Note: the PDK is modified. The flow below ran on IHP SG13G2 with a modified .lib file, in which the cells' delays, pin capacitances and power were randomly rescaled. The results are therefore not those of the original IHP SG13G2. The other PDK files (.lef, .gds, wire RC) are unchanged.

[config.mk]
export PLATFORM = ihp-sg13g2
export DESIGN_NAME = noc_node_traffic_gen_flat
export DESIGN_NICKNAME = d
export VERILOG_FILES = /design/src/rtl/noc_node_traffic_gen_if.sv /design/src/rtl/noc_node_traffic_gen.sv /design/src/flat_wrapper.sv
export SDC_FILE = /design/constraint.sdc
export NUM_CORES = 1
export LEC_CHECK = 0
export BUFFER_PORTS_ARGS = -buffer_cell sg13g2_buf_2
export CAP_MARGIN = 40
export CORE_UTILIZATION = 40
export CTS_CLUSTER_DIAMETER = 60
export DETAILED_ROUTE_END_ITERATION = 8
export LIB_FILES = /design/modified/sg13g2_stdcell_typ_1p20V_25C.lib
export PLACE_DENSITY = 0.59
export SYNTH_ARGS = -nofsm -noshare
export SYNTH_HDL_FRONTEND = slang
export SYNTH_SLANG_ARGS = --single-unit
[constraint.sdc]
create_clock -name clk_i -period 1.5 [get_ports clk_i]
set_input_delay 0.15 -clock clk_i [delete_from_list [all_inputs] [get_ports clk_i]]
set_output_delay 0.15 -clock clk_i [all_outputs]
set_load 0.005 [all_outputs]
[src/rtl/noc_node_traffic_gen_if.sv]
// Resource channel pair between a NoC node and its traffic generator/sink.
// master = traffic generator side, slave = NoC router side.
interface noc_node_traffic_gen_if #(
  parameter int CHANNEL_W = 10
);
  logic [CHANNEL_W-1:0] tx_data;
  logic                 tx_vld;
  logic                 tx_rdy;
  logic [CHANNEL_W-1:0] rx_data;
  logic                 rx_vld;
  logic                 rx_rdy;

  modport master (
    output tx_data, tx_vld,
    input  tx_rdy,
    input  rx_data, rx_vld,
    output rx_rdy
  );

  modport slave (
    input  tx_data, tx_vld,
    output tx_rdy,
    output rx_data, rx_vld,
    input  rx_rdy
  );
endinterface

[src/rtl/noc_node_traffic_gen.sv]
// Per-node NoC traffic generator (HEAD/BODY/TAIL bursts) and sink checker.
// Optional macro NOC_TGEN_RX_BP_EN: LFSR-driven pseudo-random rx backpressure.
module noc_node_traffic_gen #(
  parameter int ROW_N      = 3,
  parameter int COL_M      = 3,
  parameter int NODE_ROW   = 0,
  parameter int NODE_COL   = 0,
  parameter int CHANNEL_W  = 10,
  parameter int FLIT_ID_W  = 2,
  parameter int LEN_W      = 4,
  parameter int CNT_W      = 16,
  parameter int GAP_CYCLES = 0,
  localparam int ROW_W     = (ROW_N > 1) ? $clog2(ROW_N) : 1,
  localparam int COL_W     = (COL_M > 1) ? $clog2(COL_M) : 1
) (
  input  logic                  clk_i,
  input  logic                  rst_ni,
  input  logic                  start_i,
  input  logic [ROW_W-1:0]      dest_row_i,
  input  logic [COL_W-1:0]      dest_col_i,
  input  logic [LEN_W-1:0]      body_len_i,
  input  logic [7:0]            pckt_num_i,
  output logic                  busy_o,
  output logic                  done_o,
  noc_node_traffic_gen_if.master ch,
  output logic [CNT_W-1:0]      rx_pckt_cnt_o,
  output logic [CNT_W-1:0]      err_cnt_o,
  output logic                  err_o
);

  localparam int PLD_W = CHANNEL_W - FLIT_ID_W;
  localparam int IDX_W = LEN_W + 1;
  localparam int GAP_W = (GAP_CYCLES > 1) ? $clog2(GAP_CYCLES) : 1;

  localparam logic [FLIT_ID_W-1:0] ID_HEAD = FLIT_ID_W'(1);
  localparam logic [FLIT_ID_W-1:0] ID_BODY = FLIT_ID_W'(2);
  localparam logic [FLIT_ID_W-1:0] ID_TAIL = FLIT_ID_W'(3);

  typedef enum logic [2:0] {
    S_IDLE,
    S_HEAD,
    S_BODY,
    S_TAIL,
    S_GAP
  } gen_state_e;

  function automatic logic [PLD_W-1:0] idx_pld(input logic [IDX_W-1:0] v);
    logic [PLD_W-1:0] r;
    r = '0;
    for (int unsigned i = 0; i < IDX_W; i++) begin
      if (i < PLD_W) r[i] = v[i];
    end
    return r;
  endfunction

  // ---------------------------------------------------------------- generator
  gen_state_e           state_q, state_d;
  logic [IDX_W-1:0]     idx_q, idx_d;
  logic [8:0]           pkt_left_q, pkt_left_d;
  logic [GAP_W-1:0]     gap_q, gap_d;
  logic [ROW_W-1:0]     drow_q;
  logic [COL_W-1:0]     dcol_q;
  logic [LEN_W-1:0]     blen_q;
  logic                 load;
  logic                 done_d;
  logic                 tx_hs;
  logic [ROW_W-1:0]     drow_n;
  logic [COL_W-1:0]     dcol_n;
  logic [PLD_W-1:0]     head_pld;
  logic [CHANNEL_W-1:0] flit_d;
  logic [CHANNEL_W-1:0] tx_data_q;
  logic                 tx_vld_q;
  logic                 done_q;

  assign tx_hs = tx_vld_q && ch.tx_rdy;

  always_comb begin
    state_d    = state_q;
    idx_d      = idx_q;
    pkt_left_d = pkt_left_q;
    gap_d      = gap_q;
    load       = 1'b0;
    done_d     = 1'b0;
    case (state_q)
      S_IDLE: begin
        if (start_i) begin
          load       = 1'b1;
          state_d    = S_HEAD;
          pkt_left_d = {pckt_num_i == 8'd0, pckt_num_i};
        end
      end
      S_HEAD: begin
        if (tx_hs) begin
          idx_d   = IDX_W'(1);
          state_d = (blen_q == '0) ? S_TAIL : S_BODY;
        end
      end
      S_BODY: begin
        if (tx_hs) begin
          idx_d = idx_q + IDX_W'(1);
          if (idx_q == {1'b0, blen_q}) state_d = S_TAIL;
        end
      end
      S_TAIL: begin
        if (tx_hs) begin
          pkt_left_d = pkt_left_q - 9'd1;
          if (pkt_left_q == 9'd1) begin
            state_d = S_IDLE;
            done_d  = 1'b1;
          end else if (GAP_CYCLES > 0) begin
            state_d = S_GAP;
            gap_d   = GAP_W'(GAP_CYCLES - 1);
          end else begin
            state_d = S_HEAD;
          end
        end
      end
      S_GAP: begin
        if (gap_q == '0) state_d = S_HEAD;
        else             gap_d   = gap_q - GAP_W'(1);
      end
      default: state_d = S_IDLE;
    endcase
  end

  // The flit register is loaded from the next state, so the HEAD of a fresh
  // burst must see the destination inputs directly rather than the captures.
  assign drow_n = load ? dest_row_i : drow_q;
  assign dcol_n = load ? dest_col_i : dcol_q;

  always_comb begin
    head_pld = '0;
    head_pld[ROW_W+COL_W-1:0] = {drow_n, dcol_n};
    flit_d = '0;
    case (state_d)
      S_HEAD:  flit_d = {ID_HEAD, head_pld};
      S_BODY:  flit_d = {ID_BODY, idx_pld(idx_d)};
      S_TAIL:  flit_d = {ID_TAIL, idx_pld(idx_d)};
      default: flit_d = '0;
    endcase
  end

  always_ff @(posedge clk_i) begin
    if (!rst_ni) begin
      state_q    <= S_IDLE;
      idx_q      <= '0;
      pkt_left_q <= '0;
      gap_q      <= '0;
      drow_q     <= '0;
      dcol_q     <= '0;
      blen_q     <= '0;
      tx_data_q  <= '0;
      tx_vld_q   <= 1'b0;
      done_q     <= 1'b0;
    end else begin
      state_q    <= state_d;
      idx_q      <= idx_d;
      pkt_left_q <= pkt_left_d;
      gap_q      <= gap_d;
      if (load) begin
        drow_q <= dest_row_i;
        dcol_q <= dest_col_i;
        blen_q <= body_len_i;
      end
      tx_data_q  <= flit_d;
      tx_vld_q   <= (state_d == S_HEAD) || (state_d == S_BODY) || (state_d == S_TAIL);
      done_q     <= done_d;
    end
  end

  assign ch.tx_data = tx_data_q;
  assign ch.tx_vld  = tx_vld_q;
  assign busy_o     = (state_q != S_IDLE);
  assign done_o     = done_q;

  // --------------------------------------------------------------------- sink
  logic [FLIT_ID_W-1:0] rx_id;
  logic [PLD_W-1:0]     rx_pld;
  logic                 rx_hs;
  logic                 dest_hit;
  logic                 open_q, open_d;
  logic [PLD_W-1:0]     exp_q, exp_d;
  logic                 pkt_err_q, pkt_err_d;
  logic                 rx_err;
  logic                 rx_close;
  logic [CNT_W-1:0]     rx_cnt_q;
  logic [CNT_W-1:0]     err_cnt_q;
  logic                 err_q;

  assign rx_id    = ch.rx_data[CHANNEL_W-1 -: FLIT_ID_W];
  assign rx_pld   = ch.rx_data[PLD_W-1:0];
  assign rx_hs    = ch.rx_vld && ch.rx_rdy;
  assign dest_hit = (rx_pld[ROW_W+COL_W-1:0] == {ROW_W'(NODE_ROW), COL_W'(NODE_COL)});

  always_comb begin
    rx_err    = 1'b0;
    rx_close  = 1'b0;
    open_d    = open_q;
    exp_d     = exp_q;
    pkt_err_d = pkt_err_q;
    if (rx_hs) begin
      case (rx_id)
        ID_HEAD: begin
          rx_err    = open_q || !dest_hit;
          open_d    = 1'b1;
          exp_d     = PLD_W'(1);
          pkt_err_d = !dest_hit;
        end
        ID_BODY, ID_TAIL: begin
          if (!open_q) begin
            rx_err = 1'b1;
          end else begin
            if (rx_pld != exp_q) begin
              rx_err = 1'b1;
              exp_d  = rx_pld + PLD_W'(1);
            end else begin
              exp_d  = exp_q + PLD_W'(1);
            end
            if (rx_id == ID_TAIL) begin
              open_d    = 1'b0;
              pkt_err_d = 1'b0;
              rx_close  = !rx_err && !pkt_err_q;
            end else begin
              pkt_err_d = pkt_err_q || rx_err;
            end
          end
        end
        default: begin
          rx_err    = 1'b1;
          pkt_err_d = pkt_err_q || open_q;
        end
      endcase
    end
  end

  always_ff @(posedge clk_i) begin
    if (!rst_ni) begin
      open_q    <= 1'b0;
      exp_q     <= '0;
      pkt_err_q <= 1'b0;
      rx_cnt_q  <= '0;
      err_cnt_q <= '0;
      err_q     <= 1'b0;
    end else begin
      open_q    <= open_d;
      exp_q     <= exp_d;
      pkt_err_q <= pkt_err_d;
      if (rx_close && (rx_cnt_q != '1))  rx_cnt_q  <= rx_cnt_q + CNT_W'(1);
      if (rx_err && (err_cnt_q != '1))   err_cnt_q <= err_cnt_q + CNT_W'(1);
      if (rx_err)                        err_q     <= 1'b1;
    end
  end

  assign rx_pckt_cnt_o = rx_cnt_q;
  assign err_cnt_o     = err_cnt_q;
  assign err_o         = err_q;

`ifdef NOC_TGEN_RX_BP_EN
  logic [7:0] lfsr_q;

  // x^8 + x^6 + x^5 + x^4 Fibonacci; seed keeps rx_rdy high in reset.
  always_ff @(posedge clk_i) begin
    if (!rst_ni) lfsr_q <= 8'hA5;
    else         lfsr_q <= {lfsr_q[6:0], lfsr_q[7] ^ lfsr_q[5] ^ lfsr_q[4] ^ lfsr_q[3]};
  end

  assign ch.rx_rdy = |lfsr_q[1:0];
`else
  assign ch.rx_rdy = 1'b1;
`endif

endmodule

[src/flat_wrapper.sv]
// flat-port wrapper written by rule: the top's interface ports become plain ports
module noc_node_traffic_gen_flat 
#(
  parameter int ROW_N      = 3,
  parameter int COL_M      = 3,
  parameter int NODE_ROW   = 0,
  parameter int NODE_COL   = 0,
  parameter int CHANNEL_W  = 10,
  parameter int FLIT_ID_W  = 2,
  parameter int LEN_W      = 4,
  parameter int CNT_W      = 16,
  parameter int GAP_CYCLES = 0,
  localparam int ROW_W     = (ROW_N > 1) ? $clog2(ROW_N) : 1,
  localparam int COL_W     = (COL_M > 1) ? $clog2(COL_M) : 1
)
  (clk_i, rst_ni, start_i, dest_row_i, dest_col_i, body_len_i, pckt_num_i, busy_o, done_o, rx_pckt_cnt_o, err_cnt_o, err_o, ch_tx_data, ch_tx_vld, ch_tx_rdy, ch_rx_data, ch_rx_vld, ch_rx_rdy);
  noc_node_traffic_gen_if #(.CHANNEL_W(CHANNEL_W)) ch_i ();
  input  logic clk_i;
  input  logic rst_ni;
  input  logic start_i;
  input  logic [ROW_W-1:0] dest_row_i;
  input  logic [COL_W-1:0] dest_col_i;
  input  logic [LEN_W-1:0] body_len_i;
  input  logic [7:0] pckt_num_i;
  output logic busy_o;
  output logic done_o;
  output logic [CNT_W-1:0] rx_pckt_cnt_o;
  output logic [CNT_W-1:0] err_cnt_o;
  output logic err_o;
  output wire logic [$bits(ch_i.tx_data)-1:0] ch_tx_data;
  output wire logic [$bits(ch_i.tx_vld)-1:0] ch_tx_vld;
  input wire logic [$bits(ch_i.tx_rdy)-1:0] ch_tx_rdy;
  input wire logic [$bits(ch_i.rx_data)-1:0] ch_rx_data;
  input wire logic [$bits(ch_i.rx_vld)-1:0] ch_rx_vld;
  output wire logic [$bits(ch_i.rx_rdy)-1:0] ch_rx_rdy;
  assign ch_tx_data = ch_i.tx_data;
  assign ch_tx_vld = ch_i.tx_vld;
  assign ch_i.tx_rdy = ch_tx_rdy;
  assign ch_i.rx_data = ch_rx_data;
  assign ch_i.rx_vld = ch_rx_vld;
  assign ch_rx_rdy = ch_i.rx_rdy;
  noc_node_traffic_gen #(.ROW_N(ROW_N), .COL_M(COL_M), .NODE_ROW(NODE_ROW), .NODE_COL(NODE_COL), .CHANNEL_W(CHANNEL_W), .FLIT_ID_W(FLIT_ID_W), .LEN_W(LEN_W), .CNT_W(CNT_W), .GAP_CYCLES(GAP_CYCLES)) u_core (.clk_i(clk_i), .rst_ni(rst_ni), .start_i(start_i), .dest_row_i(dest_row_i), .dest_col_i(dest_col_i), .body_len_i(body_len_i), .pckt_num_i(pckt_num_i), .busy_o(busy_o), .done_o(done_o), .ch(ch_i), .rx_pckt_cnt_o(rx_pckt_cnt_o), .err_cnt_o(err_cnt_o), .err_o(err_o));
endmodule
[ihp-sg13g2_excerpts/config.mk]
# Excerpt of ihp-sg13g2/config.mk
# A value set with ?= is a default, which the design's own settings replace.
export DONT_USE_CELLS += \
sg13g2_lgcp_1 \
sg13g2_sighold \
sg13g2_slgcp_1 \
sg13g2_dfrbp_2
export IO_PLACER_V ?= Metal2
export IO_PLACER_H ?= Metal3
export CORE_MARGIN ?= 17.5
export PLACE_DENSITY ?= 0.65
export MIN_ROUTING_LAYER    ?= Metal2
export MAX_ROUTING_LAYER    ?= Metal5
[ihp-sg13g2_excerpts/tech.lef]
# Excerpt of ihp-sg13g2/lef/sg13g2_tech.lef
LAYER Metal1
  TYPE ROUTING ;
  DIRECTION HORIZONTAL ;
  PITCH 0.42 ;
  WIDTH 0.16 ;
END Metal1
LAYER Metal2
  TYPE ROUTING ;
  DIRECTION VERTICAL ;
  PITCH 0.48 ;
  WIDTH 0.20 ;
END Metal2
LAYER Metal3
  TYPE ROUTING ;
  DIRECTION HORIZONTAL ;
  PITCH 0.42 ;
  WIDTH 0.20 ;
END Metal3
LAYER Metal4
  TYPE ROUTING ;
  DIRECTION VERTICAL ;
  PITCH 0.48 ;
  WIDTH 0.20 ;
END Metal4
LAYER Metal5
  TYPE ROUTING ;
  DIRECTION HORIZONTAL ;
  PITCH 0.42 ;
  WIDTH 0.20 ;
END Metal5
# Excerpt of ihp-sg13g2/lef/sg13g2_stdcell.lef
SITE CoreSite
  CLASS CORE ;
  SIZE 0.48 BY 3.78 ;
END CoreSite
[ihp-sg13g2_excerpts/setRC.tcl]
# Excerpt of ihp-sg13g2/setRC.tcl
# Resistance in kohm and capacitance in pF, per um of wire. Final timing uses extracted values instead.
set_layer_rc -layer Metal2 -resistance 2.53519E-03 -capacitance 1.69121E-04
set_layer_rc -layer Metal3 -resistance 1.54329E-03 -capacitance 1.82832E-04
set_layer_rc -layer Metal4 -resistance 6.31424E-04 -capacitance 1.66454E-04
set_layer_rc -layer Metal5 -resistance 6.84051E-04 -capacitance 8.57431E-05
set_wire_rc -signal -resistance 2.07259E-03 -capacitance 1.73072E-04
set_wire_rc -clock -resistance 2.48603E-03 -capacitance 1.44812E-04
[ihp-sg13g2_excerpts/modified/cells.lib]
/* modified .lib (not the original values) */
/* Excerpt of the modified library that the flow read. Cells: for some kinds of gate, the type with
   the most instances after synthesis of the first run. Some cells of the worst setup path after
   synthesis of the first run are included. Some of that path's arcs have their delay table, with
   only the index points near the path's slews and loads. Where several tables fit an arc's edges,
   the slowest sets its delay; tables that set no delay on this path are left out. The other tables
   are samples, cut to their first index points. Everything else is left out. */
/* /design/modified/sg13g2_stdcell_typ_1p20V_25C.lib (modified) */
library (sg13g2_stdcell_typ_1p20V_25C) {
  delay_model : table_lookup;
  capacitive_load_unit (1,pf);
  leakage_power_unit : "1pW";
  time_unit : "1ns";
  voltage_unit : "1V";
  nom_voltage : 1.2;
  power_lut_template (POWER_7x7ds1) {
    variable_1 : input_transition_time;
    variable_2 : total_output_net_capacitance;
  }
  lu_table_template (TIMING_DELAY_7x7ds1) {
    variable_1 : input_net_transition;
    variable_2 : total_output_net_capacitance;
  }
  power_lut_template (passive_POWER_7x1ds1) {
    variable_1 : input_transition_time;
  }
  cell (sg13g2_a21oi_1) {
    area : 9.072;
    cell_leakage_power : 70.9757;
    pin (Y) {
      direction : "output";
      function : "!((A1*A2)+B1)";
      timing () {
        related_pin : "A1";
        timing_sense : negative_unate;
        timing_type : combinational;
        cell_rise (TIMING_DELAY_7x7ds1) {
          index_1 ("0.0186, 0.0966, 0.174");
          index_2 ("0.001, 0.0234, 0.039");
          values ( \
            "0.03659, 0.139388, 0.209614", \
            "0.0566653, 0.164706, 0.235263", \
            "0.0676545, 0.185993, 0.257447" \
          );
        }
      }
    }
    pin (A1) {
      direction : "input";
      capacitance : 0.00286322;
      rise_capacitance : 0.00283662;
      fall_capacitance : 0.00288982;
    }
    pin (A2) {
      direction : "input";
      capacitance : 0.00289702;
      rise_capacitance : 0.00294103;
      fall_capacitance : 0.002853;
    }
    pin (B1) {
      direction : "input";
      capacitance : 0.00273438;
      rise_capacitance : 0.00280136;
      fall_capacitance : 0.0026674;
    }
  }
  cell (sg13g2_and2_1) {
    area : 9.072;
    cell_leakage_power : 64.6767;
    pin (X) {
      direction : "output";
      function : "(A*B)";
      timing () {
        related_pin : "A";
        timing_sense : positive_unate;
        timing_type : combinational;
        cell_rise (TIMING_DELAY_7x7ds1) {
          index_1 ("0.0186, 0.0966");
          index_2 ("0.001, 0.0234");
          values ( \
            "0.053701, 0.109416", \
            "0.0797746, 0.136278" \
          );
        }
      }
    }
    pin (A) {
      direction : "input";
      capacitance : 0.00223745;
      rise_capacitance : 0.00223905;
      fall_capacitance : 0.00223585;
    }
    pin (B) {
      direction : "input";
      capacitance : 0.00223179;
      rise_capacitance : 0.00227876;
      fall_capacitance : 0.00218481;
    }
  }
  cell (sg13g2_buf_1) {
    area : 7.2576;
    cell_leakage_power : 77.2219;
    pin (X) {
      direction : "output";
      function : "A";
    }
    pin (A) {
      direction : "input";
      capacitance : 0.00194652;
      rise_capacitance : 0.00197175;
      fall_capacitance : 0.00192128;
    }
  }
  cell (sg13g2_buf_4) {
    area : 14.5152;
    pin (X) {
      direction : "output";
      function : "A";
      timing () {
        related_pin : "A";
        timing_sense : positive_unate;
        timing_type : combinational;
        cell_fall (TIMING_DELAY_7x7ds1) {
          index_1 ("0.0186, 0.0966");
          index_2 ("0.001, 0.0936");
          values ( \
            "0.0655668, 0.132978", \
            "0.104837, 0.173308" \
          );
        }
      }
    }
    pin (A) {
      direction : "input";
      capacitance : 0.00318385;
      rise_capacitance : 0.00331891;
      fall_capacitance : 0.00304879;
    }
  }
  cell (sg13g2_buf_8) {
    area : 23.5872;
    pin (X) {
      direction : "output";
      function : "A";
      timing () {
        related_pin : "A";
        timing_sense : positive_unate;
        timing_type : combinational;
        cell_fall (TIMING_DELAY_7x7ds1) {
          index_1 ("0.0186, 0.0966, 0.174");
          index_2 ("0.001, 0.1872");
          values ( \
            "0.0661928, 0.135013", \
            "0.105208, 0.175299", \
            "0.131184, 0.203547" \
          );
        }
      }
    }
    pin (A) {
      direction : "input";
      capacitance : 0.00736657;
      rise_capacitance : 0.00748961;
      fall_capacitance : 0.00724354;
    }
  }
  cell (sg13g2_dfrbpq_1) {
    area : 48.9888;
    cell_leakage_power : 260.363;
    pin (Q) {
      direction : "output";
      function : "IQ";
      timing () {
        related_pin : "CLK";
        timing_sense : non_unate;
        timing_type : rising_edge;
        cell_rise (TIMING_DELAY_7x7ds1) {
          index_1 ("0.0186, 0.0966, 0.174");
          index_2 ("0.001, 0.0234, 0.039");
          values ( \
            "0.10004, 0.141796, 0.169518", \
            "0.124085, 0.166209, 0.194006", \
            "0.140513, 0.18256, 0.210349" \
          );
        }
      }
    }
    pin (CLK) {
      direction : "input";
      capacitance : 0.00288047;
      rise_capacitance : 0.00308812;
      fall_capacitance : 0.0026382;
      internal_power () {
        rise_power (passive_POWER_7x1ds1) {
          index_1 ("0.0186, 0.0966, 0.174");
          values ( \
            "0.00607574, 0.00586328, 0.00587779" \
          );
        }
      }
    }
    pin (D) {
      direction : "input";
      capacitance : 0.0014764;
      rise_capacitance : 0.00146591;
      fall_capacitance : 0.00148691;
    }
    pin (RESET_B) {
      direction : "input";
      capacitance : 0.00529013;
      rise_capacitance : 0.00530045;
      fall_capacitance : 0.00528152;
    }
    ff (IQ,IQN) {
      clear : "RESET_B'";
      clocked_on : "CLK";
      next_state : "D";
    }
  }
  cell (sg13g2_inv_1) {
    area : 5.4432;
    cell_leakage_power : 44.7323;
    pin (Y) {
      direction : "output";
      function : "!(A)";
      timing () {
        related_pin : "A";
        timing_sense : negative_unate;
        timing_type : combinational;
        cell_rise (TIMING_DELAY_7x7ds1) {
          index_1 ("0.0186, 0.0966, 0.174");
          index_2 ("0.001, 0.0234, 0.039");
          values ( \
            "0.0137783, 0.0568809, 0.0858518", \
            "0.0266884, 0.0853439, 0.115469", \
            "0.0331377, 0.10789, 0.141529" \
          );
        }
      }
    }
    pin (A) {
      direction : "input";
      capacitance : 0.00217926;
      rise_capacitance : 0.00221859;
      fall_capacitance : 0.00213994;
    }
  }
  cell (sg13g2_mux2_1) {
    area : 18.144;
    cell_leakage_power : 162.584;
    pin (X) {
      direction : "output";
      function : "(!S*A0)+(S*A1)";
      timing () {
        related_pin : "S";
        timing_sense : negative_unate;
        timing_type : combinational;
        when : "(A0 * !A1)";
        cell_fall (TIMING_DELAY_7x7ds1) {
          index_1 ("0.0186, 0.0966");
          index_2 ("0.001, 0.0234, 0.039");
          values ( \
            "0.135835, 0.20059, 0.235995", \
            "0.168552, 0.233237, 0.268761" \
          );
        }
      }
      internal_power () {
        related_pin : "S";
        rise_power (POWER_7x7ds1) {
          index_1 ("0.0186, 0.0966, 0.174");
          index_2 ("0.001, 0.0234");
          values ( \
            "0.00707988, 0.00737675", \
            "0.00700864, 0.00729045", \
            "0.0069843, 0.00721089" \
          );
        }
      }
    }
    pin (A0) {
      direction : "input";
      capacitance : 0.00216883;
      rise_capacitance : 0.00220195;
      fall_capacitance : 0.0021357;
    }
    pin (A1) {
      direction : "input";
      capacitance : 0.00225;
      rise_capacitance : 0.00228298;
      fall_capacitance : 0.00221701;
    }
    pin (S) {
      direction : "input";
      capacitance : 0.00393924;
      rise_capacitance : 0.00397534;
      fall_capacitance : 0.00390314;
    }
  }
  cell (sg13g2_nand2_1) {
    area : 7.2576;
    cell_leakage_power : 51.1847;
    pin (Y) {
      direction : "output";
      function : "!(A*B)";
    }
    pin (A) {
      direction : "input";
      capacitance : 0.00210673;
      rise_capacitance : 0.00213718;
      fall_capacitance : 0.00207628;
    }
    pin (B) {
      direction : "input";
      capacitance : 0.00217403;
      rise_capacitance : 0.0022601;
      fall_capacitance : 0.00208795;
    }
  }
  cell (sg13g2_nand4_1) {
    area : 10.8864;
    pin (Y) {
      direction : "output";
      function : "!(A*B*C*D)";
      timing () {
        related_pin : "C";
        timing_sense : negative_unate;
        timing_type : combinational;
        cell_fall (TIMING_DELAY_7x7ds1) {
          index_1 ("0.0186, 0.0966");
          index_2 ("0.001, 0.0234");
          values ( \
            "0.0641437, 0.208262", \
            "0.0849204, 0.232553" \
          );
        }
      }
    }
    pin (A) {
      direction : "input";
      capacitance : 0.00209585;
      rise_capacitance : 0.0021188;
      fall_capacitance : 0.00207289;
    }
    pin (B) {
      direction : "input";
      capacitance : 0.00219755;
      rise_capacitance : 0.0022681;
      fall_capacitance : 0.00212699;
    }
    pin (C) {
      direction : "input";
      capacitance : 0.00221122;
      rise_capacitance : 0.00229105;
      fall_capacitance : 0.0021314;
    }
    pin (D) {
      direction : "input";
      capacitance : 0.00218952;
      rise_capacitance : 0.00227853;
      fall_capacitance : 0.00210052;
    }
  }
  cell (sg13g2_nor2_1) {
    area : 7.2576;
    cell_leakage_power : 44.7787;
    pin (Y) {
      direction : "output";
      function : "!(A+B)";
      internal_power () {
        related_pin : "B";
        rise_power (POWER_7x7ds1) {
          index_1 ("0.0186, 0.0966, 0.174");
          index_2 ("0.001, 0.0234, 0.039");
          values ( \
            "0.0013741, 0.00163111, 0.00163265", \
            "0.00132278, 0.0014753, 0.00149715", \
            "0.00141757, 0.00146169, 0.0014734" \
          );
        }
      }
    }
    pin (A) {
      direction : "input";
      capacitance : 0.00304068;
      rise_capacitance : 0.00301218;
      fall_capacitance : 0.00306918;
    }
    pin (B) {
      direction : "input";
      capacitance : 0.00291906;
      rise_capacitance : 0.00299277;
      fall_capacitance : 0.00284534;
    }
  }
  cell (sg13g2_nor3_1) {
    area : 9.072;
    pin (Y) {
      direction : "output";
      function : "!(A+B+C)";
      timing () {
        related_pin : "B";
        timing_sense : negative_unate;
        timing_type : combinational;
        cell_rise (TIMING_DELAY_7x7ds1) {
          index_1 ("0.0186, 0.0966");
          index_2 ("0.001, 0.0234, 0.039");
          values ( \
            "0.0463637, 0.175607, 0.264504", \
            "0.0627139, 0.194281, 0.283417" \
          );
        }
      }
    }
    pin (A) {
      direction : "input";
      capacitance : 0.00301098;
      rise_capacitance : 0.00297013;
      fall_capacitance : 0.00305182;
    }
    pin (B) {
      direction : "input";
      capacitance : 0.00302226;
      rise_capacitance : 0.00301265;
      fall_capacitance : 0.00303188;
    }
    pin (C) {
      direction : "input";
      capacitance : 0.00289876;
      rise_capacitance : 0.00297618;
      fall_capacitance : 0.00282134;
    }
  }
  cell (sg13g2_nor4_2) {
    area : 21.7728;
    pin (Y) {
      direction : "output";
      function : "!(A+B+C+D)";
      timing () {
        related_pin : "C";
        timing_sense : negative_unate;
        timing_type : combinational;
        cell_rise (TIMING_DELAY_7x7ds1) {
          index_1 ("0.0186, 0.0966");
          index_2 ("0.001, 0.0468");
          values ( \
            "0.0594682, 0.238229", \
            "0.0748573, 0.255209" \
          );
        }
      }
    }
    pin (A) {
      direction : "input";
      capacitance : 0.00575888;
      rise_capacitance : 0.00569235;
      fall_capacitance : 0.0058254;
    }
    pin (B) {
      direction : "input";
      capacitance : 0.00571716;
      rise_capacitance : 0.00569981;
      fall_capacitance : 0.0057345;
    }
    pin (C) {
      direction : "input";
      capacitance : 0.00567206;
      rise_capacitance : 0.00570015;
      fall_capacitance : 0.00564397;
    }
    pin (D) {
      direction : "input";
      capacitance : 0.00553397;
      rise_capacitance : 0.00571868;
      fall_capacitance : 0.00534926;
    }
  }
  cell (sg13g2_o21ai_1) {
    area : 9.072;
    cell_leakage_power : 102.578;
    pin (Y) {
      direction : "output";
      function : "!((A1+A2)*B1)";
      timing () {
        related_pin : "A1";
        timing_sense : negative_unate;
        timing_type : combinational;
        cell_rise (TIMING_DELAY_7x7ds1) {
          index_1 ("0.0186, 0.0966");
          index_2 ("0.001, 0.0234, 0.039");
          values ( \
            "0.0715204, 0.239281, 0.354153", \
            "0.102023, 0.273954, 0.389129" \
          );
        }
      }
    }
    pin (A1) {
      direction : "input";
      capacitance : 0.00266352;
      rise_capacitance : 0.0027367;
      fall_capacitance : 0.00259035;
    }
    pin (A2) {
      direction : "input";
      capacitance : 0.00263907;
      rise_capacitance : 0.00278676;
      fall_capacitance : 0.00249139;
    }
    pin (B1) {
      direction : "input";
      capacitance : 0.00253561;
      rise_capacitance : 0.0026067;
      fall_capacitance : 0.00246452;
    }
  }
  cell (sg13g2_or4_1) {
    area : 14.5152;
    cell_leakage_power : 49.6436;
    pin (X) {
      direction : "output";
      function : "(A+B+C+D)";
      timing () {
        related_pin : "A";
        timing_sense : positive_unate;
        timing_type : combinational;
        cell_rise (TIMING_DELAY_7x7ds1) {
          index_1 ("0.0186, 0.0966, 0.174");
          index_2 ("0.001, 0.0234, 0.039");
          values ( \
            "0.048636, 0.0987775, 0.130591", \
            "0.0796536, 0.129685, 0.161509", \
            "0.101087, 0.152008, 0.183716" \
          );
        }
      }
    }
    pin (A) {
      direction : "input";
      capacitance : 0.00194089;
      rise_capacitance : 0.00195076;
      fall_capacitance : 0.00193101;
    }
    pin (B) {
      direction : "input";
      capacitance : 0.00187286;
      rise_capacitance : 0.00189919;
      fall_capacitance : 0.00184654;
    }
    pin (C) {
      direction : "input";
      capacitance : 0.00184829;
      rise_capacitance : 0.00188653;
      fall_capacitance : 0.00181007;
    }
    pin (D) {
      direction : "input";
      capacitance : 0.00178672;
      rise_capacitance : 0.00186493;
      fall_capacitance : 0.00170851;
    }
  }
  cell (sg13g2_tiehi) {
    area : 7.2576;
    cell_leakage_power : 35.4203;
    pin (L_HI) {
      direction : "output";
      function : "1";
    }
  }
  cell (sg13g2_xor2_1) {
    area : 14.5152;
    cell_leakage_power : 75.775;
    pin (X) {
      direction : "output";
      function : "(A^B)";
      timing () {
        related_pin : "B";
        timing_sense : positive_unate;
        timing_type : combinational;
        when : "!A";
        cell_fall (TIMING_DELAY_7x7ds1) {
          index_1 ("0.0186, 0.0966");
          index_2 ("0.001, 0.0234");
          values ( \
            "0.0510076, 0.0893819", \
            "0.0706721, 0.109956" \
          );
        }
      }
    }
    pin (A) {
      direction : "input";
      capacitance : 0.00442386;
      rise_capacitance : 0.00447651;
      fall_capacitance : 0.0043712;
    }
    pin (B) {
      direction : "input";
      capacitance : 0.00395442;
      rise_capacitance : 0.00401691;
      fall_capacitance : 0.00389193;
    }
  }
}
(results with the modified .lib)
; After elaboration in Yosys (flattened, before gate mapping)
; Cells that the tools add are included.
[totals]
romBits = 0
n_memories = 0
latch_bits = 0
output_inout_bits = 47
mem_bits_rw = 0
in_bits = 31
regBits = 81
wordCells = 108
[op_classes]
n_lt_le_gt_ge = 0
n_mul = 0
n_eq_ne = 18
n_mux = 42
add_sub_neg = 7
shift = 0
n_bitwise = 0
reduce_logical = 25
div_mod_pow = 0
[ops]
columns = op, n
row1 = 16-bit by 1-bit adder with 16-bit output (second input constant), 2
row2 = 16-bit inequality test (second input constant), 2
row3 = 10-bit case mux with 3 select lines, 1
row4 = 1-bit two-way mux, 20
row5 = 3-bit two-way mux, 6
row6 = 9-bit two-way mux, 2
row7 = 9-bit case mux with 2 select lines, 1
row8 = 8-bit by 1-bit adder with 8-bit output (second input constant), 2
row9 = 8-bit two-way mux, 2
row10 = 8-bit case mux with 2 select lines, 1
row11 = 3-bit case mux with 5 select lines, 1
row12 = 3-bit by 2-bit equality test with 1-bit output (second input constant), 4
row13 = 5-bit two-way mux, 2
row14 = 5-bit case mux with 2 select lines, 1
row15 = 9-bit by 1-bit equality test with 1-bit output (second input constant), 1
row16 = 3-bit AND reduction, 3
row17 = 9-bit by 1-bit subtractor with 9-bit output (second input constant), 1
row18 = 4-bit zero test, 2
row19 = 8-bit zero test, 1
row20 = 8-bit inequality test, 1
row21 = 3-bit by 1-bit equality test with 1-bit output (second input constant), 2
row22 = 1-bit case mux with 2 select lines, 3
row23 = 5-bit by 1-bit adder with 5-bit output (second input constant), 1
row24 = 5-bit by 4-bit equality test with 1-bit output, 1
row25 = other kinds (15), 29

; Depth between registers and ports, before layout
; Gate-level depths: netlist of the first run.
[depth]
word_depth = 12
ltp_mapped = 8
ltp_nobuf = 5

; Worst setup path before layout of the first run
; No wires, ideal clock.
[synth_timing]
path_kind = in2reg
start = input ch_rx_data[1]
end = register u_core.rx_cnt_q[13] (netlist: u_core.rx_pckt_cnt_o[13])
cell_stages = 8
slack_ps = 531
t_arrival_ps = 892
required_time_ps = 1422
path_buffers = 3
setup_ps = 78
path_cell_list = buf_4 > xor2_1 > nor4_2 > nand4_1 > buf_4 > buf_8 > nor3_1 > mux2_1
[synth_via]
elab_chain_cells = 12
[synth_lines]
columns = item, line
row1 = start: declaration, flat_wrapper.sv:33  ; input wire logic [$bits(ch_i.rx_data)-1:0] ch_rx_data;
row2 = 8-bit inequality test, noc_node_traffic_gen.sv:213  ; if (rx_pld != exp_q) begin
row3 = 1-bit two-way mux, noc_node_traffic_gen.sv:213
row4 = 1-bit two-way mux, noc_node_traffic_gen.sv:210  ; if (!open_q) begin
row5 = 1-bit two-way mux, noc_node_traffic_gen.sv:202  ; case (rx_id)
row6 = 1-bit two-way mux, noc_node_traffic_gen.sv:201  ; if (rx_hs) begin
row7 = 1-bit zero test, noc_node_traffic_gen.sv:222  ; rx_close = !rx_err && !pkt_err_q;
row8 = 1-bit logical AND, noc_node_traffic_gen.sv:222
row9 = 1-bit two-way mux, noc_node_traffic_gen.sv:219  ; if (rx_id == ID_TAIL) begin
row10 = 1-bit two-way mux, noc_node_traffic_gen.sv:210
row11 = 1-bit two-way mux, noc_node_traffic_gen.sv:202
row12 = 1-bit two-way mux, noc_node_traffic_gen.sv:201
row13 = 1-bit logical AND, noc_node_traffic_gen.sv:248  ; if (rx_close && (rx_cnt_q != '1)) rx_cnt_q <= rx_cnt_q + CNT_W'(1);
row14 = end signal: assignment, noc_node_traffic_gen.sv:248
row15 = end: declaration, noc_node_traffic_gen.sv:186  ; logic [CNT_W-1:0] rx_cnt_q;
; Every way passes these cells. The select of a mux whose other input is x is not followed.
; A chain may end at the register's enable or synchronous reset.

; Worst setup path in the final report of the first run
[layout_timing]
start = register u_core.exp_q[4]
end = register u_core.rx_cnt_q[8] (netlist: u_core.rx_pckt_cnt_o[8])
[layout_via]
elab_chain_cells = 12
[layout_lines]
columns = item, line
row1 = start: declaration, noc_node_traffic_gen.sv:182  ; logic [PLD_W-1:0] exp_q, exp_d;
row2 = start signal: assignment, noc_node_traffic_gen.sv:246  ; exp_q <= exp_d;
row3 = 8-bit inequality test, noc_node_traffic_gen.sv:213
row4 = 1-bit two-way mux, noc_node_traffic_gen.sv:213
row5 = 1-bit two-way mux, noc_node_traffic_gen.sv:210
row6 = 1-bit two-way mux, noc_node_traffic_gen.sv:202
row7 = 1-bit two-way mux, noc_node_traffic_gen.sv:201
row8 = 1-bit zero test, noc_node_traffic_gen.sv:222
row9 = 1-bit logical AND, noc_node_traffic_gen.sv:222
row10 = 1-bit two-way mux, noc_node_traffic_gen.sv:219
row11 = 1-bit two-way mux, noc_node_traffic_gen.sv:210
row12 = 1-bit two-way mux, noc_node_traffic_gen.sv:202
row13 = 1-bit two-way mux, noc_node_traffic_gen.sv:201
row14 = 1-bit logical AND, noc_node_traffic_gen.sv:248
; Every way passes these cells. The select of a mux whose other input is x is not followed.

; Use of the excerpt's cells after synthesis of the first run
[synth_cell_usage]
columns = lib_cell, n, total_area_um2
row1 = dfrbpq_1, 76, 3723.1
row2 = nor2_1, 53, 384.7
row3 = o21ai_1, 38, 344.7
row4 = nand2_1, 37, 268.5
row5 = and2_1, 35, 317.5
row6 = buf_1, 35, 254.0
row7 = a21oi_1, 33, 299.4
row8 = mux2_1, 31, 562.5
row9 = inv_1, 21, 114.3
row10 = nor3_1, 19, 172.4
row11 = nand4_1, 18, 196.0
row12 = xor2_1, 11, 159.7
row13 = buf_4, 7, 101.6
row14 = or4_1, 5, 72.6
row15 = buf_8, 2, 47.2
row16 = nor4_2, 1, 21.8
row17 = tiehi, 1, 7.3
row18 = other types (18), 115, 1286.0
row19 = all cells, 538, 8333.1

; Slew, load and delay along the worst setup path after synthesis of the first run
; No wires, ideal clock.
[synth_path_start]
path_kind = in2reg
input_arrival_ns = 0.1500
[synth_arcs]
columns = lib_cell, arc, edge_in_out, in_slew_ns, output_load_pF, cell_delay_ns, t_out_ns
row1 = buf_4, A -> X, fall -> fall, 0.0000, 0.0172, 0.0679, 0.2179
row2 = xor2_1, B -> X, fall -> fall, 0.0290, 0.0056, 0.0616, 0.2795
row3 = nor4_2, C -> Y, fall -> rise, 0.0353, 0.0091, 0.0944, 0.3740
row4 = nand4_1, C -> Y, rise -> fall, 0.0902, 0.0030, 0.0967, 0.4706
row5 = buf_4, A -> X, fall -> fall, 0.0631, 0.0342, 0.1123, 0.5830
row6 = buf_8, A -> X, fall -> fall, 0.0438, 0.0237, 0.0872, 0.6702
row7 = nor3_1, B -> Y, fall -> rise, 0.0266, 0.0040, 0.0652, 0.7354
row8 = mux2_1, S -> X, rise -> fall, 0.0639, 0.0015, 0.1562, 0.8916
[synth_capture]
t_arrival_ns = 0.8916
required_time_ns = 1.4222
slack_ns = 0.5306

(results with the modified .lib)
==> flow_metrics.tcl, run 1 <==
set metrics [dict create \
    p_clk_share_pct 55.1 \
    critPathLaunchType "flop" \
    synth_top_area_cell "dfrbpq_1" \
    p_leak_nw 407 \
    drive_gt1_share_pct 14.7 \
    r2r_end "u_core.rx_pckt_cnt_o[8]" \
    ir_worst_vdd_mv 5.45 \
    outcome "finished, violations left" \
    netSwitchingPower_mw 0.891 \
    numCtsBuffers 17 \
    max_stage_delay_ns 0.31 \
    cts_sinks 76 \
    power.internal_mw 3.40 \
    post-dp-hpwl_um 12500 \
    dr_wl_metal3_um 6880 \
    hold_viol_final 0 \
    fp.dieW_um 179 \
    grt-ovfl-total 0 \
    rr_worst_depth 6 \
    grt_start_max_net_pins 17 \
    maxSlewViolCount 0 \
    synth_seq_cells 76 \
    start_util_pct 41.4 \
    layout_worst_path_cycle_share_pct 79.3 \
    crit_required_ns 1.71 \
    holdPathStages 3 \
    viasPerCell 5.73 \
    drt-total-wl_um 16100 \
    diodes 0 \
    regArea_mm2 0.00372 \
    grt_pass1_wl_um 25900 \
    cts_setup_buffers 0 \
    setup_violations 0 \
    cp_max_fo 7 \
    rows 37 \
    well_tap_count 0 \
    reg2reg_setup_slack_ns 0.31 \
    min_to "u_core.pkt_left_q[0]" \
    syn_area_per_cell_um2 15.5 \
    relSlewSlack_pct 81.9 \
    finClkSkew_ns 0.00502 \
    fin_tns_setup_ns 0 \
    power.share.sequential_pct 37.1 \
    fmax_ghz 0.841 \
    path_cells "xor2_1 > nor4_2 > nand4_1 > buf_1 > nor4_1 > mux2_1" \
    synth_cell_types 35 \
    wl_per_cell_um 23.1 \
    die_area_mm2 0.0322 \
    dr_total_vias 3983 \
    antenna_left 0 \
    slowest_stage "nand4_1" \
    finalCoreUtilization_pct 50.6 \
    finalPower_mw 4.30 \
    firstDrtPassIters 4 \
    timing.rr.start "u_core.exp_q[4]" \
    cts-resized-gates 0 \
    antenna_found_initial 0 \
    fillers 1209 \
    layout.nets 724 \
    synthSimpleGateAreaFrac_pct 26.8 \
    synth_area_leaders "dfrbpq_1 (45%), mux2_1 (6.7%), nor2_1 (4.6%)" \
    cts_root_buf "buf_8" \
    hp-start "pckt_num_i[0]" \
    metal2_length_um 9150 \
    violations "max-fanout violations" \
    drtIter0Drc 218 \
    layout_min_cycle_time_ns 1.19 \
    synthXorXnorAreaFrac_pct 3.66 \
    endpoint_kind "flop" \
    combPwrFrac_pct 7.8 \
    seq_area_frac_synth_pct 44.7 \
    max_cap_violations 0 \
    ios 78 \
    netlist_instances 538 \
    multi_input_comb_area_mm2 0.00400 \
    syn_area_mm2 0.00833 \
    swShare_pct 20.7 \
    grt_usage_pct 6.95 \
    clock_path_buffers 2 \
    clkTransAtPathRegs_ns 0.03 \
    crit_path_start "u_core.exp_q[4]" \
    route.metal4.wl_um 58 \
    die_h_um 179 \
    tritoncts "done" \
    core_area_mm2 0.0201 \
    synth_comb_area_leader "simple AND/OR/NAND/NOR gates" \
    syn_to_final_growth_pct 22.3 \
    drc_errors 0 \
    cts_htree_levels 4 \
    cp.arrival_ns 1.40 \
    critical_path_class "reg -> reg" \
    grt_pass1_vias 4121 \
    place.gp.congestion 0.506 \
    synth_top_area_share_pct 44.7 \
    synth_compound_area_share_pct 10.8 \
    p_per_area_mw_per_mm2 422 \
    insertion_delay_ns 0.29 \
    port_buffers 73 \
    yosys-mux-area-fraction_pct 6.75 \
    drv_fanout 1 \
    hold_class "in -> reg" \
    yosys_warnings 1 \
    rsz0062_at_grt "false" \
    tightest_slew_ns 0.453 \
]
==> cell usage in the layout (no fill, tap or decap), drive strengths merged <==
| cell type | synthesis | final |
|---|---|---|
| a21o | 6 | 6 |
| a21oi | 33 | 33 |
| a221oi | 4 | 4 |
| a22oi | 11 | 11 |
| and2 | 35 | 35 |
| and3 | 2 | 2 |
| and4 | 7 | 7 |
| buf | 53 | 129 |
| dfrbpq | 76 | 76 |
| dlygate4sd3 | 0 | 3 |
| inv | 21 | 21 |
| mux2 | 31 | 31 |
| nand2 | 38 | 38 |
| nand2b | 7 | 7 |
| nand3 | 21 | 21 |
| nand3b | 5 | 5 |
| nand4 | 18 | 18 |
| nor2 | 55 | 55 |
| nor2b | 6 | 6 |
| nor3 | 19 | 19 |
| nor4 | 16 | 16 |
| o21ai | 38 | 38 |
| or2 | 1 | 1 |
| or3 | 7 | 7 |
| or4 | 5 | 5 |
| tiehi | 1 | 77 |
| tielo | 1 | 3 |
| xnor2 | 10 | 10 |
| xor2 | 11 | 11 |
==> critical path, delay by kind of cell (launching register included) <==
kind	cells	cell delay [ns]
xor gates and xnor gates	1	0.07
DFF	1	0.12
muxes	1	0.18
buffers and inverters	1	0.19
and+or+nand+nor	3	0.56
==> worst max-delay path by stage <==
stage	cells after the start	slack, ns	endpoint
after floorplan	8	0.53	u_core.rx_pckt_cnt_o[13]
after global placement	8	0.22	u_core.rx_pckt_cnt_o[1]
after detailed placement	7	0.19	u_core.rx_pckt_cnt_o[7]
after CTS	6	0.30	u_core.rx_pckt_cnt_o[7]
after global routing	6	0.18	u_core.rx_pckt_cnt_o[7]
final	6	0.31	u_core.rx_pckt_cnt_o[8]
==> cell usage after synthesis <==
| master | count |
|---|---|
| buf_2 | 9 |
| buf_1 | 35 |
| nor2_2 | 2 |
| nor4_2 | 1 |
| a21o_1 | 6 |
| or3_1 | 5 |
| nor3_1 | 19 |
| nand2b_1 | 7 |
| buf_4 | 7 |
| nor2b_1 | 6 |
| and4_1 | 7 |
| and2_1 | 35 |
| or3_2 | 2 |
| tielo | 1 |
| nand4_1 | 18 |
| nand3_1 | 21 |
| tiehi | 1 |
| a221oi_1 | 4 |
| dfrbpq_1 | 76 |
| inv_1 | 21 |
| xnor2_1 | 10 |
| buf_8 | 2 |
| nand3b_1 | 5 |
| a21oi_1 | 33 |
| nand2_1 | 37 |
| mux2_1 | 31 |
| nor4_1 | 15 |
| xor2_1 | 11 |
| a22oi_1 | 11 |
| or2_2 | 1 |
| nand2_2 | 1 |
| and3_1 | 2 |
| or4_1 | 5 |
| o21ai_1 | 38 |
| nor2_1 | 53 |
==> sequential cells by signal, summed over array words and instances (netlist names) <==
name	cells
u_core.ch.tx_data	7
u_core.done_o	1
u_core.dcol_q	2
u_core.idx_q	5
u_core.pkt_left_q	9
u_core.open_q	1
u_core.ch.tx_vld	1
u_core.drow_q	2
u_core.pkt_err_q	1
u_core.err_o	1
u_core.blen_q	4
u_core.err_cnt_o	16
u_core.rx_pckt_cnt_o	16
u_core.state_q	2
u_core.exp_q	8
==> what timing repair did <==
item | CTS | global route
hold buffers | 3 | 0
endpoints found under the setup margin | 0 | 0
hold endpoints to repair | 3 | 0
==> power groups by stage <==
stage	logic, mW	registers (mW)	clock network (mW)
2_1_floorplan	0.230	1.59	0
3_3_place_gp	0.319	1.60	0
3_5_place_dp	0.327	1.61	0
4_1_cts	0.333	1.59	2.42
5_1_grt	0.384	1.60	2.50
6_report	0.334	1.59	2.37
==> per-layer routing <==
layer / up-vias / share of wire [%] / GRT usage, %
Metal5: - / 0 / 0
Metal4: 0 / 0.36 / 0
Metal3: 25 / 43 / 10.7
Metal2: 1805 / 57 / 17.9
Metal1: 2153 / - / -
==> cell type report <==
cell class                 instances  area share, %
inverter                          21           1.12
timing repair buffer             111           9.49
multi-input combinational        386           39.2
tie                               80           5.70
clock buffer                      21           7.92
sequential                        76           36.5
==> logic make-up after synthesis <==
family	count (synthesis)
AND/OR/NAND/NOR	242
XOR/XNOR	21
other	2
flip-flops	76
multiplexers	31
AO/OA/AOI/OAI	92
buffers and inverters	74
==> per-stage QoR <==
stage | cells | hold WS (ns) | setup WS (ns) | area, um2
2_1_floorplan | 616 | 0.176 | 0.531 | 8900
3_3_place_gp | 671 | 0.182 | 0.217 | 9330
3_5_place_dp | 671 | 0.188 | 0.189 | 9330
4_1_cts | 695 | 0.00323 | 0.304 | 10200
5_1_grt | 695 | 0.0137 | 0.184 | 10200
6_report | 695 | 0.0230 | 0.311 | 10200
No activity file was read; power rests on OpenSTA's default activity.
==> run 2: changes to the inputs <==
--- a/config.mk
+++ b/config.mk
@@ -11,7 +11,7 @@
 export CTS_CLUSTER_DIAMETER = 60
 export DETAILED_ROUTE_END_ITERATION = 8
 export LIB_FILES = /design/modified/sg13g2_stdcell_typ_1p20V_25C.lib
-export PLACE_DENSITY = 0.59
+export PLACE_DENSITY = 0.61
 export SYNTH_ARGS = -nofsm -noshare
 export SYNTH_HDL_FRONTEND = slang
 export SYNTH_SLANG_ARGS = --single-unit
==> constraint.sdc (replaced) <==
create_clock -name clk_i -period 0.95 [get_ports clk_i]
set_input_delay 0.095 -clock clk_i [delete_from_list [all_inputs] [get_ports clk_i]]
set_output_delay 0.095 -clock clk_i [all_outputs]
set_load 0.005 [all_outputs]
(results with the modified .lib)
==> flow_metrics.tcl, run 2 (synthesis gave the netlist of run 1 again) <==
set metrics [dict create \
    wl_per_cell_um 22.9 \
    violations "max-fanout violations, negative setup slack" \
    numCtsBuffers 17 \
    endpoint_kind "flop" \
    layout_worst_path_cycle_share_pct 105 \
    die_area_mm2 0.0322 \
    drive_gt1_share_pct 18.4 \
    drt-total-wl_um 17600 \
    drc_errors 0 \
    holdWs_ns 0.0273 \
    fillers 1126 \
    viasPerCell 5.65 \
    fin_tns_setup_ns -0.183 \
    fin_cells 767 \
    antenna_found_initial 0 \
    cp.arrival_ns 1.22 \
    tritoncts "done" \
    grt-ovfl-total 0 \
    cp_max_fo 5 \
    setup_violations 6 \
    drtIter0Drc 230 \
    crit_family "simple AND/OR/NAND/NOR gates" \
    port_buffers 73 \
    diodes 0 \
    crit_buf_inv 2 \
    core_area_mm2 0.0201 \
    crit_required_ns 1.16 \
    hold_viol_final 0 \
    ios 78 \
    rsz0062_at_grt "true" \
    well_tap_count 0 \
    p_per_area_mw_per_mm2 626 \
    layout.nets 796 \
    dr_total_vias 4331 \
    die_h_um 179 \
    antenna_left 0 \
    rows 37 \
    p_leak_nw 390 \
    hold_class "in -> reg" \
    cts_sinks 76 \
    clkTransAtPathRegs_ns 0.03 \
    critical_path_class "reg -> reg" \
    pre_cts_slack_ns -0.0868 \
    place.gp.congestion 0.511 \
    grt_pass1_wl_um 27600 \
    clock_path_buffers 2 \
    ir_worst_vdd_mv 18.9 \
    fp.dieW_um 179 \
    cts_root_buf "buf_8" \
    cts_htree_levels 4 \
    insertion_delay_ns 0.29 \
    grt_pass1_vias 4292 \
    slowest_stage "mux2_1" \
    mostFrequentLayoutCell "buf_2" \
    drv_fanout 1 \
    outcome "finished, violations left" \
    grt_usage_pct 7.43 \
    max_cap_violations 0 \
    start_util_pct 41.4 \
    firstDrtPassIters 4 \
    finalCoreUtilization_pct 54.5 \
    dpl_cell_area_mm2 0.00973 \
    finClkSkew_ns 0.00506 \
    final_area_mm2 0.0110 \
    syn_to_final_growth_pct 31.6 \
    maxSlewViolCount 0 \
    grt_start_max_net_pins 17 \
    max_stage_delay_ns 0.17 \
    fmax_ghz 0.998 \
    path_cells "nand4_1 > buf_2 > buf_1 > or2_2 > nor4_1 > mux2_1" \
    finalPower_mw 6.87 \
    most-common-layout-cells "buf_2 (92), tiehi (77), buf_1 (75)" \
    critPathLaunchType "flop" \
    layout_min_cycle_time_ns 1.00 \
    relSlewSlack_pct 92.3 \
    tightest_slew_ns 0.194 \
    dp_cells 722 \
    worst_slack_ns -0.0521 \
    post-dp-hpwl_um 13000 \
]
[run 2: cell type report]
cell class	count	area (um2)	area share, %
Inverter	21	114	1.04
Timing Repair Buffer	183	1670	15.3
Clock buffer	21	807	7.36
Multi-Input combinational cell	386	4060	37.0
Sequential cell	76	3740	34.1
Tie cell	80	581	5.29
[run 2: worst min-delay path: stages]
cell     delay, ns
buf_2         0.06
o21ai_1       0.07
a21oi_1       0.05
[run 2: power by group]
part / total (mW) / switching (mW) / internal, mW
Clock: 3.75 / 1.03 / 2.71
Sequential: 2.52 / 0.0513 / 2.46
Combinational: 0.608 / 0.351 / 0.257
[run 2: final timing paths]
kind                                         startpoint                      end  slack (ns)  cells after the start
worst max-delay path            u_core.rx_pckt_cnt_o[2]  u_core.rx_pckt_cnt_o[9]       -0.05                      6
worst max register to register  u_core.rx_pckt_cnt_o[2]  u_core.rx_pckt_cnt_o[9]       -0.05                      6
worst min-delay path                      pckt_num_i[5]     u_core.pkt_left_q[5]        0.03                      3
worst min register to register             u_core.err_o             u_core.err_o        0.18                      2
[run 2: what timing repair did]
action                                  4_1_cts  5_1_grt
hold endpoints to repair                      6        0
resized for setup                             4       26
pin swaps                                     1       15
setup buffers                                 0       14
hold buffers                                 10        0
endpoints found under the setup margin        6       34
[run 2: layer usage]
| metal | wire (um) | global-route usage [%] |
|---|---|---|
| Metal2 | 10000 | 20.1 |
| Metal4 | 554 | 0.0421 |
| Metal3 | 6980 | 10.6 |
| Metal5 | 0 | 0 |
==> run 3: changes to the inputs <==
--- a/config.mk
+++ b/config.mk
@@ -10,6 +10,8 @@
 export CORE_UTILIZATION = 40
 export CTS_CLUSTER_DIAMETER = 60
 export DETAILED_ROUTE_END_ITERATION = 8
+export GPL_ROUTABILITY_DRIVEN = 0
+export HOLD_SLACK_MARGIN = 0.08
 export LIB_FILES = /design/modified/sg13g2_stdcell_typ_1p20V_25C.lib
 export PLACE_DENSITY = 0.61
 export SYNTH_ARGS = -nofsm -noshare
==> constraint.sdc (replaced) <==
create_clock -name clk_i -period 0.95 [get_ports clk_i]
set_input_delay 0.19 -clock clk_i [delete_from_list [all_inputs] [get_ports clk_i]]
set_output_delay 0.19 -clock clk_i [all_outputs]
set_load 0.005 [all_outputs]
(results with the modified .lib)
==> flow_metrics.tcl, run 3 (synthesis gave the netlist of run 1 again) <==
set metrics [dict create \
    tritoncts "done" \
    grt-ovfl-total 0 \
    p_per_area_mw_per_mm2 627 \
    drc_errors 0 \
    drv_fanout 1 \
    final_area_mm2 0.0109 \
    well_tap_count 0 \
    p_leak_nw 387 \
    fmax_ghz 0.986 \
    slowest_stage "or4_1" \
    violations "max-fanout violations, negative setup slack" \
    rr_worst_depth 8 \
    mostFrequentLayoutCell "buf_2" \
    layout_min_cycle_time_ns 1.01 \
    grt_usage_pct 7.19 \
    max_stage_delay_ns 0.16 \
    viasPerCell 5.55 \
    antenna_left 0 \
    cts_root_buf "buf_8" \
    grt_pass1_vias 4300 \
    crit_path_start "u_core.rx_pckt_cnt_o[0]" \
    finClkSkew_ns 0.00481 \
    hold_viol_final 0 \
    ir_worst_vdd_mv 7.81 \
    firstDrtPassIters 4 \
    p_clk_share_pct 54.8 \
    tightest_slew_ns 0.171 \
    pre_cts_slack_ns -0.200 \
    path_cells "nand4_1 > buf_1 > or4_1 > buf_1 > nor2_2 > buf_2 > nor3_1 > mux2_1" \
    netSwitchingPower_mw 1.43 \
    dpl_cell_area_mm2 0.00979 \
    most-common-layout-cells "buf_2 (97), buf_1 (80), tiehi (77)" \
    cts_sinks 76 \
    critPathLaunchType "flop" \
    r2r_end "u_core.rx_pckt_cnt_o[6]" \
    cp-endpoint "u_core.rx_pckt_cnt_o[6]" \
    cp.arrival_ns 1.22 \
    drt-total-wl_um 17000 \
    insertion_delay_ns 0.29 \
    diodes 0 \
    die_h_um 179 \
    port_buffers 73 \
    layout.nets 799 \
    hold_class "in -> reg" \
    maxSlewViolCount 0 \
    rsz0062_at_grt "true" \
    cts_htree_levels 4 \
    clock_path_buffers 2 \
    power.share.sequential_pct 36.7 \
    grt_start_max_net_pins 17 \
    crit_family "simple AND/OR/NAND/NOR gates" \
    crit_top_cell "buf_1" \
    setup_violations 16 \
    cp_max_fo 6 \
    fin_tns_setup_ns -0.597 \
    ios 78 \
    rows 37 \
    die_area_mm2 0.0322 \
    reg2reg_setup_slack_ns -0.06 \
    core_area_mm2 0.0201 \
    swShare_pct 20.9 \
    power.internal_mw 5.42 \
    post-dp-hpwl_um 13000 \
    crit_required_ns 1.16 \
    grt_pass1_wl_um 26700 \
    relSlewSlack_pct 93.2 \
    start_util_pct 41.4 \
    numCtsBuffers 17 \
    clkTransAtPathRegs_ns 0.03 \
    critical_path_class "reg -> reg" \
    layout_worst_path_cycle_share_pct 107 \
    syn_to_final_growth_pct 31.1 \
    combPwrFrac_pct 8.5 \
    wl_per_cell_um 22.0 \
    crit_buf_inv 3 \
    dr_total_vias 4275 \
    outcome "finished, violations left" \
    endpoint_kind "flop" \
    max_cap_violations 0 \
    cp.depth 8 \
    drtIter0Drc 202 \
    timing.rr.start "u_core.rx_pckt_cnt_o[0]" \
    antenna_found_initial 0 \
    worst_slack_ns -0.0639 \
    drive_gt1_share_pct 17.9 \
    fp.dieW_um 179 \
]
-- run 3: cell types whose count changed in the layout (fill, tap and decap cells not counted), sizes merged --
cell	change
dlygate4sd3	-4
buf	+7
-- run 3: layout make-up --
cell class	count	area [um2]
inverter	21	114
tie	80	581
sequential	76	3720
fill	1158	9210
timing repair buffer	186	1610
clock buffer	21	807
multi-input combinational	386	4090
-- run 3: how the worst min path moves through the flow --
stage	to	from	cells past startpoint
2_1_floorplan	u_core.err_o	u_core.err_o	2
3_3_place_gp	u_core.err_o	u_core.err_o	2
3_5_place_dp	u_core.err_o	u_core.err_o	2
4_1_cts	u_core.ch.tx_data[4]	rst_ni	2
5_1_grt	u_core.ch.tx_data[4]	rst_ni	2
6_report	u_core.blen_q[0]	start_i	3
-- run 3: tightest hold or removal path, stage by stage --
cell,delay [ns]
buf_2,0.09
nand3_1,0.05
a21oi_1,0.04
-- run 3: per-layer routing --
layer / global-route usage [%] / up-vias / wire length, um
Metal1: - / 2297 / -
Metal2: 19.3 / 1902 / 9650
Metal3: 10.4 / 76 / 6950
Metal4: 0 / 0 / 374
Metal5: 0 / - / 0
-- run 3: repair_timing --
action	in CTS	in global routing
endpoints found under the hold margin	6	0
endpoints found under the setup margin	8	32
gates resized for setup	8	11
pin swaps	3	13
hold buffers	6	0
setup buffers	3	12
-- run 3: through the flow --
stage | power [mW] | util (%) | hold slack [ns] | std cells
6_report | 6.85 | 54.3 | 0.105 | 770
5_1_grt | 7.14 | 54.3 | 0.0903 | 770
4_1_cts | 6.92 | 53.5 | 0.0843 | 758
3_5_place_dp | 3.09 | 48.6 | 0.180 | 728
3_3_place_gp | 3.08 | 48.6 | 0.180 | 728
2_1_floorplan | 2.88 | - | 0.176 | 616
-- run 3: power by group through the flow --
stage	sequential [mW]	combinational [mW]	clock (mW)
2_1_floorplan	2.51	0.369	0
3_3_place_gp	2.53	0.548	0
3_5_place_dp	2.54	0.559	0
4_1_cts	2.51	0.579	3.82
5_1_grt	2.52	0.666	3.95
6_report	2.51	0.584	3.75
